`src/rtl/uart_rx.sv`:
```
// Serial receiver for the 64-bit packet link: recovers LSB-first framed words from a
// line sampled at 2x baud, checks odd parity and stop bit, and hands the word over valid/ack.
module uart_rx #(
  parameter int WIDTH = 64
) (
  input  logic             txclk,
  input  logic             reset_n,
  input  logic             rx_in,
  input  logic             rx_enable,
  input  logic             rx_data_ack,
  output logic [WIDTH-1:0] rx_data,
  output logic             rx_data_valid,
  output logic             rx_parity_err,
  output logic             rx_frame_err,
  output logic             rx_overrun,
  output logic             rx_busy
);

  typedef enum logic [2:0] {
    IDLE,
    START,
    DATA,
    STOP,
    WAIT_HIGH
  } state_t;

  localparam logic [6:0] LAST_BIT = 7'(WIDTH - 1);

  state_t           state;
  logic             sync1;
  logic             sync2;
  logic             phase;
  logic [6:0]       bit_cnt;
  logic [WIDTH-1:0] sr;

  // NOTE: every register here is sequential state, so it is assigned only with <=;
  // that keeps the later STOP load able to override the earlier ack clear in the same edge.
  always_ff @(posedge txclk or negedge reset_n) begin
    if (!reset_n) begin
      sync1         <= 1'b1;
      sync2         <= 1'b1;
      state         <= IDLE;
      phase         <= 1'b0;
      bit_cnt       <= '0;
      // NOTE: the shift register is datapath, but it is cleared too so a word
      // loaded after a reset never carries bits from before it.
      sr            <= '0;
      rx_data       <= '0;
      rx_data_valid <= 1'b0;
      rx_parity_err <= 1'b0;
      rx_frame_err  <= 1'b0;
      rx_overrun    <= 1'b0;
      rx_busy       <= 1'b0;
    end else if (rx_enable) begin
      sync1 <= rx_in;
      sync2 <= sync1;

      if (rx_data_valid && rx_data_ack) begin
        rx_data_valid <= 1'b0;
      end

      case (state)
        IDLE: begin
          if (!sync2) begin
            state   <= START;
            rx_busy <= 1'b1;
          end
        end

        START: begin
          if (!sync2) begin
            state   <= DATA;
            phase   <= 1'b0;
            bit_cnt <= '0;
          end else begin
            state   <= IDLE;
            rx_busy <= 1'b0;
          end
        end

        DATA: begin
          phase <= ~phase;
          if (phase) begin
            sr      <= {sync2, sr[WIDTH-1:1]};
            bit_cnt <= bit_cnt + 7'd1;
            if (bit_cnt == LAST_BIT) begin
              state <= STOP;
              phase <= 1'b0;
            end
          end
        end

        STOP: begin
          phase <= ~phase;
          if (phase) begin
            // A load beats a same-cycle ack: the new word is what the consumer sees next.
            rx_data       <= sr;
            rx_data_valid <= 1'b1;
            rx_parity_err <= ~(^sr);
            rx_frame_err  <= ~sync2;
            rx_overrun    <= rx_data_valid & ~rx_data_ack;
            phase         <= 1'b0;
            if (sync2) begin
              state   <= IDLE;
              rx_busy <= 1'b0;
            end else begin
              state <= WAIT_HIGH;
            end
          end
        end

        WAIT_HIGH: begin
          // A held-low break must not look like a new start bit.
          if (sync2) begin
            state   <= IDLE;
            rx_busy <= 1'b0;
          end
        end

        default: begin
          state   <= IDLE;
          rx_busy <= 1'b0;
        end
      endcase
    end
  end

endmodule

```
`config.mk`:
```
export PLATFORM = ihp-sg13g2
export DESIGN_NAME = uart_rx
export DESIGN_NICKNAME = d
export VERILOG_FILES = /design/src/rtl/uart_rx.sv
export SDC_FILE = /design/constraint.sdc
export NUM_CORES = 1
export LEC_CHECK = 0
export ABC_AREA = 1
export BUFFER_PORTS_ARGS = -buffer_cell sg13g2_buf_4
export CAP_MARGIN = 20
export CORE_MARGIN = 22
export CORE_UTILIZATION = 58
export CTS_CLUSTER_DIAMETER = 120
export DETAILED_ROUTE_END_ITERATION = 10
export GPL_TIMING_DRIVEN = 0
export PLACE_DENSITY = 0.84
export SKIP_CTS_REPAIR_TIMING = 1
export SYNTH_ARGS = -nofsm -noshare
export SYNTH_HDL_FRONTEND = slang
export SYNTH_SLANG_ARGS = --single-unit
```
`constraint.sdc`:
```
create_clock -name txclk -period 1.4 [get_ports txclk]
set_input_delay 0.07 -clock txclk [delete_from_list [all_inputs] [get_ports txclk]]
set_output_delay 0.07 -clock txclk [all_outputs]
set_load 0.02 [all_outputs]
```
`ihp-sg13g2_excerpts/config.mk`:
```
# From ihp-sg13g2/config.mk (excerpt)
# A value set with ?= is a default, which the design's own settings replace.
export DONT_USE_CELLS += \
sg13g2_lgcp_1 \
sg13g2_sighold \
sg13g2_slgcp_1 \
sg13g2_dfrbp_2
export IO_PLACER_V ?= Metal2
export IO_PLACER_H ?= Metal3
export MIN_ROUTING_LAYER    ?= Metal2
export MAX_ROUTING_LAYER    ?= Metal5
```
`ihp-sg13g2_excerpts/tech.lef`:
```
# From ihp-sg13g2/lef/sg13g2_tech.lef (excerpt)
LAYER Metal1
  TYPE ROUTING ;
  DIRECTION HORIZONTAL ;
  PITCH 0.42 ;
  WIDTH 0.16 ;
END Metal1
LAYER Metal2
  TYPE ROUTING ;
  DIRECTION VERTICAL ;
  PITCH 0.48 ;
  WIDTH 0.20 ;
END Metal2
LAYER Metal3
  TYPE ROUTING ;
  DIRECTION HORIZONTAL ;
  PITCH 0.42 ;
  WIDTH 0.20 ;
END Metal3
LAYER Metal4
  TYPE ROUTING ;
  DIRECTION VERTICAL ;
  PITCH 0.48 ;
  WIDTH 0.20 ;
END Metal4
LAYER Metal5
  TYPE ROUTING ;
  DIRECTION HORIZONTAL ;
  PITCH 0.42 ;
  WIDTH 0.20 ;
END Metal5
# From ihp-sg13g2/lef/sg13g2_stdcell.lef (excerpt)
SITE CoreSite
  CLASS CORE ;
  SIZE 0.48 BY 3.78 ;
END CoreSite
```
`ihp-sg13g2_excerpts/setRC.tcl`:
```
# From ihp-sg13g2/setRC.tcl (excerpt)
# kohm/um and pF/um, for estimates until the routed wires are extracted.
set_layer_rc -layer Metal2 -resistance 2.53519E-03 -capacitance 1.69121E-04
set_layer_rc -layer Metal3 -resistance 1.54329E-03 -capacitance 1.82832E-04
set_layer_rc -layer Metal4 -resistance 6.31424E-04 -capacitance 1.66454E-04
set_layer_rc -layer Metal5 -resistance 6.84051E-04 -capacitance 8.57431E-05
set_wire_rc -signal -resistance 2.07259E-03 -capacitance 1.73072E-04
set_wire_rc -clock -resistance 2.48603E-03 -capacitance 1.44812E-04
```
`ihp-sg13g2_excerpts/cells.lib`:
```
/* Parts of the Liberty data used for synthesis and timing (excerpt, values as in the source).
   Cells: for some kinds of gate, the type with the most instances after synthesis (run 1). It also
   covers part of the worst setup path after synthesis (run 1). Some of that path's arcs have their
   delay table, in full. Where several tables fit an arc's edges, the slowest sets its delay; tables
   that set no delay on this path are left out. Other cells, attributes and tables are omitted. */
/* ihp-sg13g2/lib/sg13g2_stdcell_typ_1p20V_25C.lib */
library (sg13g2_stdcell_typ_1p20V_25C) {
  delay_model : table_lookup;
  capacitive_load_unit (1,pf);
  leakage_power_unit : "1pW";
  time_unit : "1ns";
  voltage_unit : "1V";
  nom_temperature : 25;
  nom_voltage : 1.2;
  operating_conditions (sg13g2_stdcell_typ_1p20V_25C) {
    process : 1;
    temperature : 25;
    voltage : 1.2;
  }
  lu_table_template (TIMING_DELAY_7x7ds1) {
    variable_1 : input_net_transition;
    variable_2 : total_output_net_capacitance;
  }
  cell (sg13g2_dfrbpq_1) {
    area : 48.9888;
    cell_leakage_power : 510.516;
    pin (Q) {
      direction : "output";
      function : "IQ";
      timing () {
        related_pin : "CLK";
        timing_sense : non_unate;
        timing_type : rising_edge;
        cell_rise (TIMING_DELAY_7x7ds1) {
          index_1 ("0.0186, 0.0966, 0.174, 0.3294, 0.6408, 1.263, 2.5074");
          index_2 ("0.001, 0.0234, 0.039, 0.0648, 0.108, 0.18, 0.3");
          values ( \
            "0.156312, 0.221556, 0.264872, 0.336742, 0.456284, 0.655461, 0.98727", \
            "0.193883, 0.259702, 0.303134, 0.374646, 0.494267, 0.693571, 1.02603", \
            "0.219552, 0.28525, 0.328671, 0.400172, 0.519756, 0.718981, 1.05283", \
            "0.258003, 0.323679, 0.367198, 0.438686, 0.558207, 0.75734, 1.0894", \
            "0.313349, 0.378983, 0.422406, 0.494019, 0.613563, 0.812697, 1.14462", \
            "0.389671, 0.455303, 0.498808, 0.570266, 0.689911, 0.889149, 1.22102", \
            "0.492522, 0.55849, 0.601935, 0.673454, 0.793027, 0.992345, 1.32417" \
          );
        }
      }
    }
    pin (CLK) {
      direction : "input";
      capacitance : 0.00276968;
      rise_capacitance : 0.00296935;
      fall_capacitance : 0.00253673;
    }
    pin (D) {
      direction : "input";
      capacitance : 0.00141962;
      rise_capacitance : 0.00140953;
      fall_capacitance : 0.00142972;
    }
    pin (RESET_B) {
      direction : "input";
      capacitance : 0.00508666;
      rise_capacitance : 0.00509659;
      fall_capacitance : 0.00507838;
    }
    ff (IQ,IQN) {
      clear : "RESET_B'";
      clocked_on : "CLK";
      next_state : "D";
    }
  }
  cell (sg13g2_inv_1) {
    area : 5.4432;
    cell_leakage_power : 63.0032;
    pin (Y) {
      direction : "output";
      function : "!(A)";
    }
    pin (A) {
      direction : "input";
      capacitance : 0.00286745;
      rise_capacitance : 0.0029192;
      fall_capacitance : 0.00281571;
    }
  }
  cell (sg13g2_nand2_1) {
    area : 7.2576;
    cell_leakage_power : 81.2456;
    pin (Y) {
      direction : "output";
      function : "!(A*B)";
      timing () {
        related_pin : "A";
        timing_sense : negative_unate;
        timing_type : combinational;
        cell_fall (TIMING_DELAY_7x7ds1) {
          index_1 ("0.0186, 0.0966, 0.174, 0.3294, 0.6408, 1.263, 2.5074");
          index_2 ("0.001, 0.0234, 0.039, 0.0648, 0.108, 0.18, 0.3");
          values ( \
            "0.0301493, 0.124142, 0.187883, 0.29313, 0.469409, 0.762919, 1.25192", \
            "0.0529312, 0.165599, 0.230177, 0.335584, 0.511926, 0.805905, 1.2946", \
            "0.0657727, 0.201198, 0.27019, 0.377409, 0.55381, 0.84744, 1.33675", \
            "0.083334, 0.257155, 0.338092, 0.455491, 0.636576, 0.930417, 1.41947", \
            "0.108238, 0.339725, 0.442995, 0.58445, 0.789091, 1.09727, 1.58804", \
            "0.142924, 0.458353, 0.594399, 0.778627, 1.03151, 1.38982, 1.91688", \
            "0.191579, 0.617376, 0.80621, 1.05328, 1.38733, 1.84044, 2.47157" \
          );
        }
      }
    }
    pin (A) {
      direction : "input";
      capacitance : 0.00288593;
      rise_capacitance : 0.00292764;
      fall_capacitance : 0.00284422;
    }
    pin (B) {
      direction : "input";
      capacitance : 0.00297812;
      rise_capacitance : 0.00309603;
      fall_capacitance : 0.0028602;
    }
  }
  cell (sg13g2_o21ai_1) {
    area : 9.072;
    cell_leakage_power : 126.64;
    pin (Y) {
      direction : "output";
      function : "!((A1+A2)*B1)";
    }
    pin (A1) {
      direction : "input";
      capacitance : 0.00337155;
      rise_capacitance : 0.00346418;
      fall_capacitance : 0.00327892;
    }
    pin (A2) {
      direction : "input";
      capacitance : 0.0033406;
      rise_capacitance : 0.00352754;
      fall_capacitance : 0.00315366;
    }
    pin (B1) {
      direction : "input";
      capacitance : 0.00320963;
      rise_capacitance : 0.00329962;
      fall_capacitance : 0.00311964;
    }
  }
  cell (sg13g2_xnor2_1) {
    area : 14.5152;
    pin (Y) {
      direction : "output";
      function : "!(A^B)";
      timing () {
        related_pin : "B";
        timing_sense : positive_unate;
        timing_type : combinational;
        when : "A";
        cell_rise (TIMING_DELAY_7x7ds1) {
          index_1 ("0.0186, 0.0966, 0.174, 0.3294, 0.6408, 1.263, 2.5074");
          index_2 ("0.001, 0.0234, 0.039, 0.0648, 0.108, 0.18, 0.3");
          values ( \
            "0.0680719, 0.134896, 0.177704, 0.248856, 0.36832, 0.567506, 0.899342", \
            "0.100331, 0.168662, 0.211868, 0.283028, 0.402285, 0.601294, 0.933372", \
            "0.121679, 0.190904, 0.234317, 0.305513, 0.424818, 0.623668, 0.955764", \
            "0.151833, 0.223555, 0.266759, 0.337825, 0.457747, 0.656362, 0.988317", \
            "0.193827, 0.272249, 0.315637, 0.386263, 0.505466, 0.704191, 1.03646", \
            "0.248798, 0.339586, 0.384086, 0.45566, 0.573466, 0.77121, 1.1025", \
            "0.320612, 0.432492, 0.480335, 0.552726, 0.672576, 0.87284, 1.20327" \
          );
        }
      }
      timing () {
        related_pin : "B";
        timing_sense : non_unate;
        timing_type : combinational;
        cell_rise (TIMING_DELAY_7x7ds1) {
          index_1 ("0.0186, 0.0966, 0.174, 0.3294, 0.6408, 1.263, 2.5074");
          index_2 ("0.001, 0.0234, 0.039, 0.0648, 0.108, 0.18, 0.3");
          values ( \
            "0.04714, 0.18021, 0.270233, 0.418857, 0.667403, 1.08137, 1.77114", \
            "0.0754391, 0.216223, 0.306536, 0.455278, 0.70431, 1.11826, 1.80917", \
            "0.0931871, 0.250497, 0.341779, 0.490536, 0.739384, 1.15429, 1.84316", \
            "0.117208, 0.310498, 0.410206, 0.56315, 0.812356, 1.22616, 1.91621", \
            "0.149833, 0.402467, 0.524303, 0.697577, 0.959387, 1.37655, 2.06584", \
            "0.191337, 0.52849, 0.685582, 0.903255, 1.20989, 1.66133, 2.36013", \
            "0.243792, 0.692733, 0.905899, 1.19166, 1.58563, 2.13011, 2.91259" \
          );
        }
      }
    }
    pin (A) {
      direction : "input";
      capacitance : 0.00562179;
      rise_capacitance : 0.00565498;
      fall_capacitance : 0.0055886;
    }
    pin (B) {
      direction : "input";
      capacitance : 0.00508831;
      rise_capacitance : 0.00510961;
      fall_capacitance : 0.00506701;
    }
  }
}
```
# Yosys cells after proc, flatten, opt, wreduce, memory -nomap -nowiden
# Cells that the tools add are included.
# Widths: inputs -> output; s select.
# op_classes
addsub,1
n_eq_ne,11
n_mux,23
n_bitwise,6
n_reduce_logical,12
# op_table
operator,n
$reduce_xor 64->1,1
$mux 3,6
$pmux 3 s5,1
$mux 7,2
$pmux 7 s2,1
$ne 2x2->1 const B,6
$mux 1,10
$reduce_and 3->1,3
$reduce_and 4->1,2
$add 7x1->7 const B,1
$eq 7x6->1 const B,1
$eq 3x2->1 const B,2
$reduce_and 6->1,1
$not 1->1,5
$pmux 1 s4,1
$eq 3x1->1 const B,1
$eq 3x3->1 const B,1
$logic_not 3->1,1
$pmux 1 s3,1
$reduce_bool 3->1,1
$mux 2,1
$reduce_bool 2->1,1
$reduce_or 2->1,1
$and 1x1->1,1
$logic_and 1x1->1,1
# totals
register_bits,146
inputBits,5
output_inout_bits,69

# Depth between registers and ports, before layout
# Gate-level depths: netlist (run 1).
# depth
ltp_word,4
depth_mapped,13
mapped_depth_nobuf,13

# Least setup slack after synthesis (run 1)
# OpenSTA, ideal clock, no wires.
# synth_path
path_type,register -> register
start,register sr[18]
end,register rx_parity_err
arrival_ns,0.947
t_required_ns,1.281
path_slack_ns,0.334
stages_incl_launch_ff,9
synth_period_minus_slack_ns,1.066
cell_sequence,dfrbpq_1 xor2_1 xnor2_1 xor2_1 xnor2_1 xnor2_1 nand2_1 nand3_1 nand2_1
# synth_via
elab_chain_cells,2
# synth_rtl
item,line,source
from (decl),34,logic [WIDTH-1:0] sr;
from (signal assigned),84,"sr <= {sync2, sr[WIDTH-1:1]};"
$reduce_xor 64->1,99,rx_parity_err <= ~(^sr);
$not 1->1,99,
to (signal assigned),99,
to (decl),13,"output logic rx_parity_err,"
# Every way passes these cells.
# A chain may end at the register's enable or synchronous reset.

# Final worst setup path (run 1)
# layout_path
start,register bit_cnt[0]
end,register state[0]
# layout_via
elab_chain_cells,3
# layout_rtl
item,line,source
from (decl),33,logic [6:0] bit_cnt;
from (signal assigned),85,bit_cnt <= bit_cnt + 7'd1;
$eq 7x6->1,86,if (bit_cnt == LAST_BIT) begin
$ne 2x2->1 (no line),n/a,
$reduce_and 6->1 (no line),n/a,
to (signal assigned),87,state <= STOP;
to (signal assigned),104,state <= IDLE;
to (signal assigned),107,state <= WAIT_HIGH;
to (decl),29,state_t state;
# Every way passes these cells.

# The excerpt's cells in the synthesized netlist (run 1)
# synth_cell_usage
cell,n,total_area_um2
dfrbpq_1,146,7152.4
nand2_1,122,885.4
inv_1,86,468.1
o21ai_1,79,716.7
xnor2_1,56,812.9
other types (16),215,2046.6
total,704,12082.1

# Cell delays on the worst setup path before layout (run 1)
# OpenSTA, ideal clock, no wires.
# synth_launch
path_type,register -> register
launch_clk_at_ns,0.0000
# synth_arcs
cell,arc,edges,input_slew_ns,fanout,load_pF,cell_delay_ns,out_arrival_ns
dfrbpq_1,CLK->Q,rise->rise,0.0000,3,0.0118,0.1788,0.1788
xor2_1,A->X,rise->rise,0.0587,1,0.0051,0.1153,0.2941
xnor2_1,B->Y,rise->rise,0.0727,2,0.0115,0.1314,0.4256
xor2_1,A->X,rise->rise,0.1290,2,0.0082,0.1619,0.5874
xnor2_1,B->Y,rise->rise,0.1026,2,0.0080,0.1235,0.7109
xnor2_1,B->Y,rise->rise,0.1066,1,0.0029,0.1090,0.8199
nand2_1,A->Y,rise->fall,0.0689,1,0.0028,0.0536,0.8734
nand3_1,A->Y,fall->rise,0.0384,1,0.0029,0.0375,0.9110
nand2_1,A->Y,rise->fall,0.0324,1,0.0014,0.0360,0.9470
# synth_capture
arrival_ns,0.9470
t_required_ns,1.2808
path_slack_ns,0.3338

==> results of run 1 <==
metrics by stage:
stage / setup TNS [ns] / setup slack [ns]
3_3_place_gp: 0 / 0.173
4_1_cts: -30.58 / -0.384
6_report: -0.00371 / -0.00371
3_5_place_dp: -27.16 / -0.330
2_1_floorplan: 0 / 0.334
5_1_grt: -0.283 / -0.0545
power by group:
group	total [W]	internal, W	switching [W]
Sequential	0.00888	0.00801	0.000864
Combinational	0.00689	0.00322	0.00367
Clock	0.00487	0.00341	0.00146
Total	0.0206	0.0146	0.00599
final timing paths:
kind,end,startpoint,cells after the start,slack (ns)
max,state[0]$_DFFE_PN0P_,bit_cnt[0]$_DFFE_PN0P_,10,-0.004
min,sr[8]$_DFFE_PN0P_,reset_n,3,0.25
max reg2reg,state[0]$_DFFE_PN0P_,bit_cnt[0]$_DFFE_PN0P_,10,-0.004
min reg2reg,rx_busy$_DFFE_PN0P_,rx_busy$_DFFE_PN0P_,2,0.29
max in group asynchronous,rx_data[54]$_DFFE_PN0P_,reset_n,5,0.57
min in group txclk,sync2$_DFFE_PN1P_,rx_enable,3,0.26
critical path, stage by stage (launching register included):
cell and delay, ns:
dfrbpq_1 0.22, inv_1 0.09, nor3_2 0.12, inv_1 0.08, nor2_2 0.09, nand2_1 0.13
nor2_1 0.14, a21oi_1 0.13, nor2_2 0.13, nand3_1 0.09, o21ai_1 0.05
cell usage in the layout, fill, tap and decap left out:
master           n
nor2_2           5
a221oi_1         1
nor3_2           2
o21ai_1         79
buf_8           37
a22oi_1          1
nor2_1          70
nand2b_1         1
a21oi_1         70
mux2_1           1
inv_1           97
nand3_1          7
xor2_1          22
buf_4           81
dlygate4sd3_1    4
nand2_2          1
dfrbpq_1       144
buf_2           33
xnor2_1         56
dfrbpq_2         2
inv_2            4
buf_1           42
nor3_1           3
nand2_1        121
buf_16          17
cell families (layout without fill, tap and decap cells):
family	count (synthesis)	count (layout)	share of synthesized area [%]
AND/OR/NAND/NOR	210	210	13.0
AO/OA/AOI/OAI	151	151	11.4
flip-flops	146	146	59.2
buffers and inverters	118	315	6.89
XOR/XNOR	78	78	9.37
multiplexers	1	1	0.150
registers in the layout, summed over array words and instances, names as in the netlist:
signal,count
rx_overrun,1
rx_data_valid,1
sync2,1
rx_parity_err,1
sync1,1
bit_cnt,7
rx_data,64
state,3
phase,1
rx_frame_err,1
sr,64
rx_busy,1
metal layers:
layer,vias up,routed length [um]
Metal1,2725,-
Metal2,2502,12600
Metal3,135,9470
Metal4,0,784
Metal5,-,0
Yosys cell counts (all sizes together):
cell	n	area share, %
nand3	7	0.53
a221oi	1	0.12
buf	31	3.0
nor3	5	0.50
xor2	22	2.6
a21oi	70	5.3
nand2	122	7.3
a22oi	1	0.090
dfrbpq	146	59
nor2	75	4.6
inv	87	3.9
o21ai	79	5.9
nand2b	1	0.075
mux2	1	0.15
xnor2	56	6.7
layout make-up:
cell class              instances  area [sq um]  share of cell area, %
clock inverters                14          76.2                  0.498
inverters                      87           481                   3.14
repair buffers                134          1600                   10.4
multi-input cells             440          4110                   26.8
clock buffers                  49          1500                   9.82
flip-flops and latches        146          7160                   46.7
plain buffers                  31           386                   2.52
==> results.md, run 1 <==
- Crit path max fanout: 5
- GR Layer Usage Metal4: 0.0251%
- Core ar.: 20700 sq um
- Tap Count: 0
- DIE HEIGHT: 188 um
- CTS sink cnt: 146
- Worst-path clk slew: about 0.03 ns
- Seq/Total Area, Yosys: ~60%
- Period utilisation layout: 100%
- Worst Setup Path Type: reg -> reg
- 1st-iter DRT viols: 287
- Metal3 usage in global routing: approximately 12%
- Final min period: about 1.4 ns
- Final Wtd Congestion: 0.512
- Wire length per cell: 25.3 um
- Peak VDD IR: between 0.02 and 0.03 V
- Final setup violating endpoints: 1
- First-pass GRT wire length: 35.1 mm
- Final Skew: ~0.015 ns
- Initial Util: 58.4%
- Placed inst area: 13500 sq um
- # DRC: 0
- Worst-skew pair later-pin latency: 0.37 ns
- Slew @ Worst Pin: 0.247 ns
- Failing checks: fanout limit, setup timing
- Final instance area: about 15000 sq um
- GRT busiest layer: Metal2
- Vias in the first global route: between 5000 and 6000
- Core Util, Final: 74.0%
- Worst hold path class: in -> async
- CTS root buffer: buf_8
- CTS Buf Count: 49
- Post-route ant nets: 0
- Share of layout cells above drive strength 1: 20.2%
- Syn nets: 709
- Gate Count Post-Synth: 704
- Final hold slack: approximately 0.25 ns
- Congestion Overflow GR: 0
- DP Cell Count: 832
- I/O pin cnt: 74
- Pleak: 476 nW
- Total power: 0.0206 W
- Status: complete, but fails checks
- Final WL: 22.8 mm
- # rows: 38
- Slew Limit Fails: 0
- Syn avg cell area: ~17 sq um
- TritonRoute pass-1 iters: 4
- DP Wirelength: 16.3 mm
- Fillers: about 840
- CTS tree: done
- Max-slew headroom: 90.2%
- Final worst slack: -0.00371 ns
- Metal2 Use GR: 22.2%
- DR vias: 5362
- IO buf count: 73
- Startpoint Class: register
- Power density cells: 1350 nW/um^2
- Final Hold Viols: 0
- Layout area overhead: 26.7%
- Total GRT Usage: roughly 8.4%
- Syn Std Cell Area: approximately 12000 sq um
- Max clock buf depth: 3
- Final Non-Filler Cells: 901
- Die W: approximately 190 um
- Post-synth cell types: 21
- Max-fanout violation count: 1
- Via density: 5.95
- Die area: 35500 sq um
- Max Cap Viol: 0
- Fin nets: roughly 890
- Worst Path Required: 1.64 ns
- Largest net degree at the start of global routing: 17
- Crit path arrival time: 1.64 ns
- Initial antenna violation count: 0
- Max frequency: 712 MHz
- Yosys warnings: 1
- Worst setup EP type: register
- H-Tree Depth: 5
- #FFs+latches synth: 146
- N_diodes: 0
Note: power is estimated with default switching activity, not from simulation.
==> inputs of run 2 (changes only) <==
--- a/config.mk
+++ b/config.mk
@@ -9,11 +9,11 @@
 export BUFFER_PORTS_ARGS = -buffer_cell sg13g2_buf_4
 export CAP_MARGIN = 20
 export CORE_MARGIN = 22
-export CORE_UTILIZATION = 58
+export CORE_UTILIZATION = 55
 export CTS_CLUSTER_DIAMETER = 120
 export DETAILED_ROUTE_END_ITERATION = 10
 export GPL_TIMING_DRIVEN = 0
-export PLACE_DENSITY = 0.84
+export PLACE_DENSITY = 0.8
 export SKIP_CTS_REPAIR_TIMING = 1
 export SYNTH_ARGS = -nofsm -noshare
 export SYNTH_HDL_FRONTEND = slang
==> results.md, run 2 (synthesis gave the netlist of run 1 again) <==
- Max clock buf depth: 3 (unchanged)
- Via density: 6.02 (was 5.95)
- CTS root buffer: buf_8 (unchanged)
- Initial antenna violation count: 0 (unchanged)
- Die area: 36900 sq um (was 35500 sq um)
- Max incr delay on CP: 0.20 ns (was 0.22 ns)
- CTS tree: done (unchanged)
- Total GRT Usage: 8.63% (was 8.39%)
- Pleak: 540 nW (was 476 nW)
- Final WL: 23.6 mm (was 22.8 mm)
- Worst-path clk slew: 0.03 ns (about the same)
- Peak VDD IR: 0.0144 V (was 0.0284 V)
- Fin nets: 896 (was 894)
- Reg2reg setup slack: 0.1 ns (was -0.004 ns)
- Largest net degree at the start of global routing: 17 (unchanged)
- FF+latch area: 7160 sq um (unchanged)
- Die W: 192 um (was 188 um)
- Worst hold path class: in -> async (unchanged)
- Metal4 WL: 884 um (was 784 um)
- IO buf count: 73 (unchanged)
- Final hold slack: 0.0822 ns (was 0.255 ns)
- Period utilisation layout: 93.1% (was 100%)
- DIE HEIGHT: 192 um (was 188 um)
- H-Tree Depth: 5 (unchanged)
- Wire length per cell: 26.1 um (was 25.3 um)
- Worst Path Required: 1.64 ns (about the same)
- Metal3 wire length: 9.57 mm (was 9.47 mm)
- 1st-iter DRT viols: 283 (was 287)
- Worst setup EP type: register (unchanged)
- Layout area overhead: 26.9% (was 26.7%)
- WP buf/inv: 7 (was 2)
- Max Cap Viol: 0 (unchanged)
- First-pass GRT wire length: 37.2 mm (was 35.1 mm)
- Crit path max fanout: 8 (was 5)
- Congestion Overflow GR: 0 (unchanged)
- Max-fanout violation count: 1 (unchanged)
- DP Wirelength: 16.7 mm (was 16.3 mm)
- Startpoint Class: register (unchanged)
- Final setup violating endpoints: 0 (was 1)
- # rows: 39 (was 38)
- Tap Count: 0 (unchanged)
- Status: complete, but fails checks (unchanged)
- Slew Limit Fails: 0 (unchanged)
- Power density cells: 1350 nW/um^2 (about the same)
- Final Skew: 0.00913 ns (was 0.0147 ns)
- Commonest non-fill, non-tap cell in the layout: dfrbpq_1 (unchanged)
- Slew @ Worst Pin: 0.257 ns (was 0.247 ns)
- CP Cell Sequence: inv_2, nor3_2, inv_2, nor2_2, buf_8, buf_8, buf_8, buf_2, buf_1, o21ai_1 (was inv_1, nor3_2, inv_1, nor2_2, nand2_1, nor2_1, a21oi_1, nor2_2, nand3_1, o21ai_1)
- DR vias: 5435 (was 5362)
- Final Wtd Congestion: 0.496 (was 0.512)
- Fillers: 944 (was 836)
- CP top delay family: buffers and inverters (was simple AND/OR/NAND/NOR gates)
- Core ar.: 21800 sq um (was 20700 sq um)
- Max-slew headroom: 89.7% (was 90.2%)
- Worst-skew pair later-pin latency: 0.37 ns (about the same)
- Slowest cell on crit path: dfrbpq_2 (was dfrbpq_1)
- CTS sink cnt: 146 (unchanged)
- Final min period: 1.30 ns (was 1.40 ns)
- Max frequency: 767 MHz (was 712 MHz)
- Worst Setup Path Type: reg -> reg (unchanged)
- Largest registers: rx_data (64), sr (64), bit_cnt (7) (unchanged)
- Share of layout cells above drive strength 1: 19.7% (was 20.2%)
- Highest metal used: Metal4 (unchanged)
- CTS Buf Count: 49 (unchanged)
- Total power: 0.0207 W (was 0.0206 W)
- I/O pin cnt: 74 (unchanged)
- Post-route ant nets: 0 (unchanged)
- Final Hold Viols: 0 (unchanged)
- Leading cell types in the layout, fill and taps excluded: 144 x dfrbpq_1, 121 x nand2_1, 98 x inv_1, 80 x buf_4, 79 x o21ai_1 (was 144 x dfrbpq_1, 121 x nand2_1, 97 x inv_1, 81 x buf_4, 79 x o21ai_1)
- Failing checks: fanout limit (was fanout limit, setup timing)
- TritonRoute pass-1 iters: 4 (unchanged)
- WL Metal2: 13.1 mm (was 12.6 mm)
- Footprint of the multi-input gates: 4110 sq um (about the same)
- Vias in the first global route: 5551 (was 5333)
- Crit path arrival time: 1.54 ns (was 1.64 ns)
- CP dominant cell by count: buf_8
- # DRC: 0 (unchanged)
- Initial Util: 55.4% (was 58.4%)
- N_diodes: 0 (unchanged)
-- run 2: cell types whose count changed in the layout (fill, tap and decap cells not counted), sizes merged --
| cell | delta |
|---|---|
| buf | +2 |
-- run 2: worst paths after layout --
| check | start | to | depth (start not counted) |
|---|---|---|---|
| max | state[1]$_DFFE_PN0P_ | sr[59]$_DFFE_PN0P_ | 10 |
| min | reset_n | state[2]$_DFFE_PN0P_ | 2 |
| max reg2reg | state[1]$_DFFE_PN0P_ | sr[59]$_DFFE_PN0P_ | 10 |
| min reg2reg | rx_busy$_DFFE_PN0P_ | rx_busy$_DFFE_PN0P_ | 2 |
| max in group asynchronous | reset_n | rx_data[57]$_DFFE_PN0P_ | 4 |
| min in group txclk | rx_enable | sync2$_DFFE_PN1P_ | 3 |
-- run 2: metrics by stage --
step | setup TNS (ns) | instance area, sq um | utilization, % | cells | setup slack [ns]
after floorplan | 0 | 12100 | - | 704 | 0.334
after global placement | 0 | 13100 | 60.3 | 777 | 0.171
after detailed placement | -22.29 | 13500 | 62.1 | 831 | -0.299
after CTS | -27.18 | 15100 | 69.3 | 894 | -0.388
after global routing | -0.637 | 15300 | 70.3 | 903 | -0.0333
final | 0 | 15300 | 70.3 | 903 | 0.0960
-- run 2: metal layers --
metal | vias to the layer above | track usage, %
Metal3 | 126 | 12.8
Metal4 | 0 | 0.220
Metal2 | 2581 | 22.7
Metal1 | 2728 | -
Metal5 | - | 0
-- run 2: area by class of cell --
class                      instances  area share (%)
clock inverter                    14           0.497
inverter                          87            3.12
clock buffer                      49            9.81
sequential                       146            46.7
timing repair buffer             136            10.6
multi-input combinational        440            26.8
buffer                            31            2.52
-- run 2: report_power, final --
group          internal [W]  total (W)  switching [W]
clock network       0.00341    0.00490        0.00149
registers           0.00801    0.00889       0.000881
logic               0.00322    0.00687        0.00365
==> inputs of run 3 (changes only) <==
==> constraint.sdc (replaced) <==
create_clock -name txclk -period 1.3 [get_ports txclk]
set_input_delay 0.065 -clock txclk [delete_from_list [all_inputs] [get_ports txclk]]
set_output_delay 0.065 -clock txclk [all_outputs]
set_load 0.02 [all_outputs]
==> results.md, run 3 (synthesis gave the netlist of run 1 again) <==
- Status: complete, but fails checks (unchanged)
- Failing checks: fanout limit (unchanged)
- Congestion Overflow GR: 0 (unchanged)
- Via density: 5.97 (was 6.02)
- Max-slew headroom: 90.1% (was 89.7%)
- Wire length per cell: 26.5 um (was 26.1 um)
- Metal3 wire length: 9.60 mm (was 9.57 mm)
- Final setup violating endpoints: 0 (unchanged)
- Sw power: 0.00670 W (was 0.00602 W)
- Final Hold Viols: 0 (unchanged)
- Max-fanout violation count: 1 (unchanged)
- RR Startpoint: sr[9]$_DFFE_PN0P_ (was state[1]$_DFFE_PN0P_)
- Final Skew: 0.00659 ns (was 0.00913 ns)
- Largest net degree at the start of global routing: 17 (unchanged)
- Worst hold path class: in -> async (unchanged)
- Slowest cell on crit path: dfrbpq_1 (was dfrbpq_2)
- Max Cap Viol: 0 (unchanged)
- Core Util, Final: 71.5% (was 70.3%)
- Leading cell types in the layout, fill and taps excluded: 131 x dfrbpq_1, 117 x nand2_1, 96 x inv_1, 85 x buf_4, 79 x o21ai_1 (was 144 x dfrbpq_1, 121 x nand2_1, 98 x inv_1, 80 x buf_4, 79 x o21ai_1)
- Comb power frac: 34.3% (was 33.3%)
- DP Worst Slack: -0.399 ns (was -0.299 ns)
- Core ar.: 21800 sq um (unchanged)
- # DRC: 0 (unchanged)
- Worst-skew pair later-pin latency: 0.37 ns (about the same)
- Crit path arrival time: 1.54 ns (about the same)
- Startpoint Class: register (unchanged)
- Crit path from: sr[9]$_DFFE_PN0P_ (was state[1]$_DFFE_PN0P_)
- Tap Count: 0 (unchanged)
- Initial antenna violation count: 0 (unchanged)
- H-Tree Depth: 5 (unchanged)
- Post-route ant nets: 0 (unchanged)
- Commonest non-fill, non-tap cell in the layout: dfrbpq_1 (unchanged)
- Fillers: 925 (was 944)
- First-pass GRT wire length: 37.2 mm (unchanged)
- Max frequency: 774 MHz (was 767 MHz)
- Slew Limit Fails: 0 (unchanged)
- Final WL: 24.2 mm (was 23.6 mm)
- Layout area overhead: 29.0% (was 26.9%)
- Largest registers: rx_data (64), sr (64), bit_cnt (7) (unchanged)
- Total power: 0.0227 W (was 0.0207 W)
- Final Wtd Congestion: 0.496 (unchanged)
- Slew @ Worst Pin: 0.249 ns (was 0.257 ns)
- Sequential share of power: 42.4% (was 43.0%)
- WL Metal2: 13.5 mm (was 13.1 mm)
- Vias in the first global route: 5551 (unchanged)
- Share of layout cells above drive strength 1: 22.3% (was 19.7%)
- Worst-path clk slew: 0.02 ns (was 0.03 ns)
- DP Wirelength: 16.7 mm (unchanged)
- Power density cells: 1460 nW/um^2 (was 1350 nW/um^2)
- Max incr delay on CP: 0.21 ns (was 0.20 ns)
- P_int: 0.0160 W (was 0.0146 W)
- Switching part of the total power: 29.5% (was 29.1%)
- Total GRT Usage: 8.63% (unchanged)
- 1st-iter DRT viols: 311 (was 283)
- WP buf/inv: 0 (was 7)
- CP dominant cell by count: nand2_1 (was buf_8)
- DR vias: 5466 (was 5435)
- N_diodes: 0 (unchanged)
- # rows: 39 (unchanged)
- Placed inst area: 13500 sq um (unchanged)
- Pleak: 532 nW (was 540 nW)
- CTS Buf Count: 49 (unchanged)
- Worst Path Required: 1.54 ns (was 1.64 ns)
- CP top delay family: simple AND/OR/NAND/NOR gates (was buffers and inverters)
- Metal4 WL: 1.07 mm (was 884 um)
- Final instance area: 15600 sq um (was 15300 sq um)
- CTS sink cnt: 146 (unchanged)
- Die area: 36900 sq um (unchanged)
- RSZ-0062 raised after global routing: yes
- Final min period: 1.29 ns (was 1.30 ns)
- Max clock buf depth: 3 (unchanged)
- Fin nets: 908 (was 896)
- CTS root buffer: buf_8 (unchanged)
- CTS tree: done (unchanged)
- TritonRoute pass-1 iters: 4 (unchanged)
- Period utilisation layout: 99.4% (was 93.1%)
- IO buf count: 73 (unchanged)
- Clock power frac: 23.3% (was 23.7%)
- I/O pin cnt: 74 (unchanged)
- Peak VDD IR: 0.0156 V (was 0.0144 V)
- Crit path max fanout: 3 (was 8)
- Final hold slack: 0.0737 ns (was 0.0822 ns)
- DIE HEIGHT: 192 um (unchanged)
- Final worst slack: 0.00719 ns (was 0.0960 ns)
- Initial Util: 55.4% (unchanged)
- CP Cell Sequence: xnor2_1, xor2_1, nand2_1, nand2_2, nand2_1, nand2_2, xnor2_1, nand2_1, nand3_1, nand2_1 (was inv_2, nor3_2, inv_2, nor2_2, buf_8, buf_8, buf_8, buf_2, buf_1, o21ai_1)
- Worst setup EP type: register (unchanged)
- Die W: 192 um (unchanged)
- Worst Setup Path Type: reg -> reg (unchanged)
[run 3: cell count changes in the layout (fill, tap and decap cells not counted), moves of 5 or more]
cell      before  now
dfrbpq_1     144  131
dfrbpq_2       2   15
buf_1         46   54
buf_2         31   25
buf_4         80   85
buf_8         38   43
[run 3: layer usage]
metal,GRT usage [%],share of wire [%]
Metal2,22.7,56
Metal4,0.220,4.4
Metal5,0,0
Metal3,12.8,40
[run 3: final timing paths]
kind	end	slack, ns	cells past startpoint
worst max-delay path	rx_parity_err$_DFFE_PN0P_	0.007	10
max in group asynchronous	rx_data[57]$_DFFE_PN0P_	0.67	4
worst max register to register	rx_parity_err$_DFFE_PN0P_	0.007	10
worst min register to register	rx_busy$_DFFE_PN0P_	0.29	2
worst min-delay path	state[2]$_DFFE_PN0P_	0.07	2
min in group txclk	sync2$_DFFE_PN1P_	0.26	3
[run 3: cell type report]
type | instances | area (sq um) | share of cell area (%)
buffer | 31 | 396 | 2.54
clock buffer | 49 | 1500 | 9.65
clock inverter | 14 | 76.2 | 0.489
inverter | 87 | 486 | 3.12
multi-input combinational | 440 | 4140 | 26.5
sequential | 146 | 7180 | 46.1
timing repair buffer | 148 | 1800 | 11.6
[run 3: stage by stage]
stage / TNS (ns) / instances
after CTS: -39.65 / 894
after global placement: 0 / 777
after global routing: -1.75 / 915
after floorplan: 0 / 704
final: 0 / 915
after detailed placement: -33.87 / 831
[run 3: power by group through the flow]
| stage | logic [W] | registers [W] | clock network (W) |
|---|---|---|---|
| CTS | 0.00743 | 0.00956 | 0.00531 |
| floorplan | 0.00461 | 0.00987 | 0 |
| detailed placement | 0.00732 | 0.00959 | 0 |
| global route | 0.00859 | 0.00978 | 0.00553 |
| global placement | 0.00709 | 0.00948 | 0 |
| finish | 0.00779 | 0.00962 | 0.00527 |
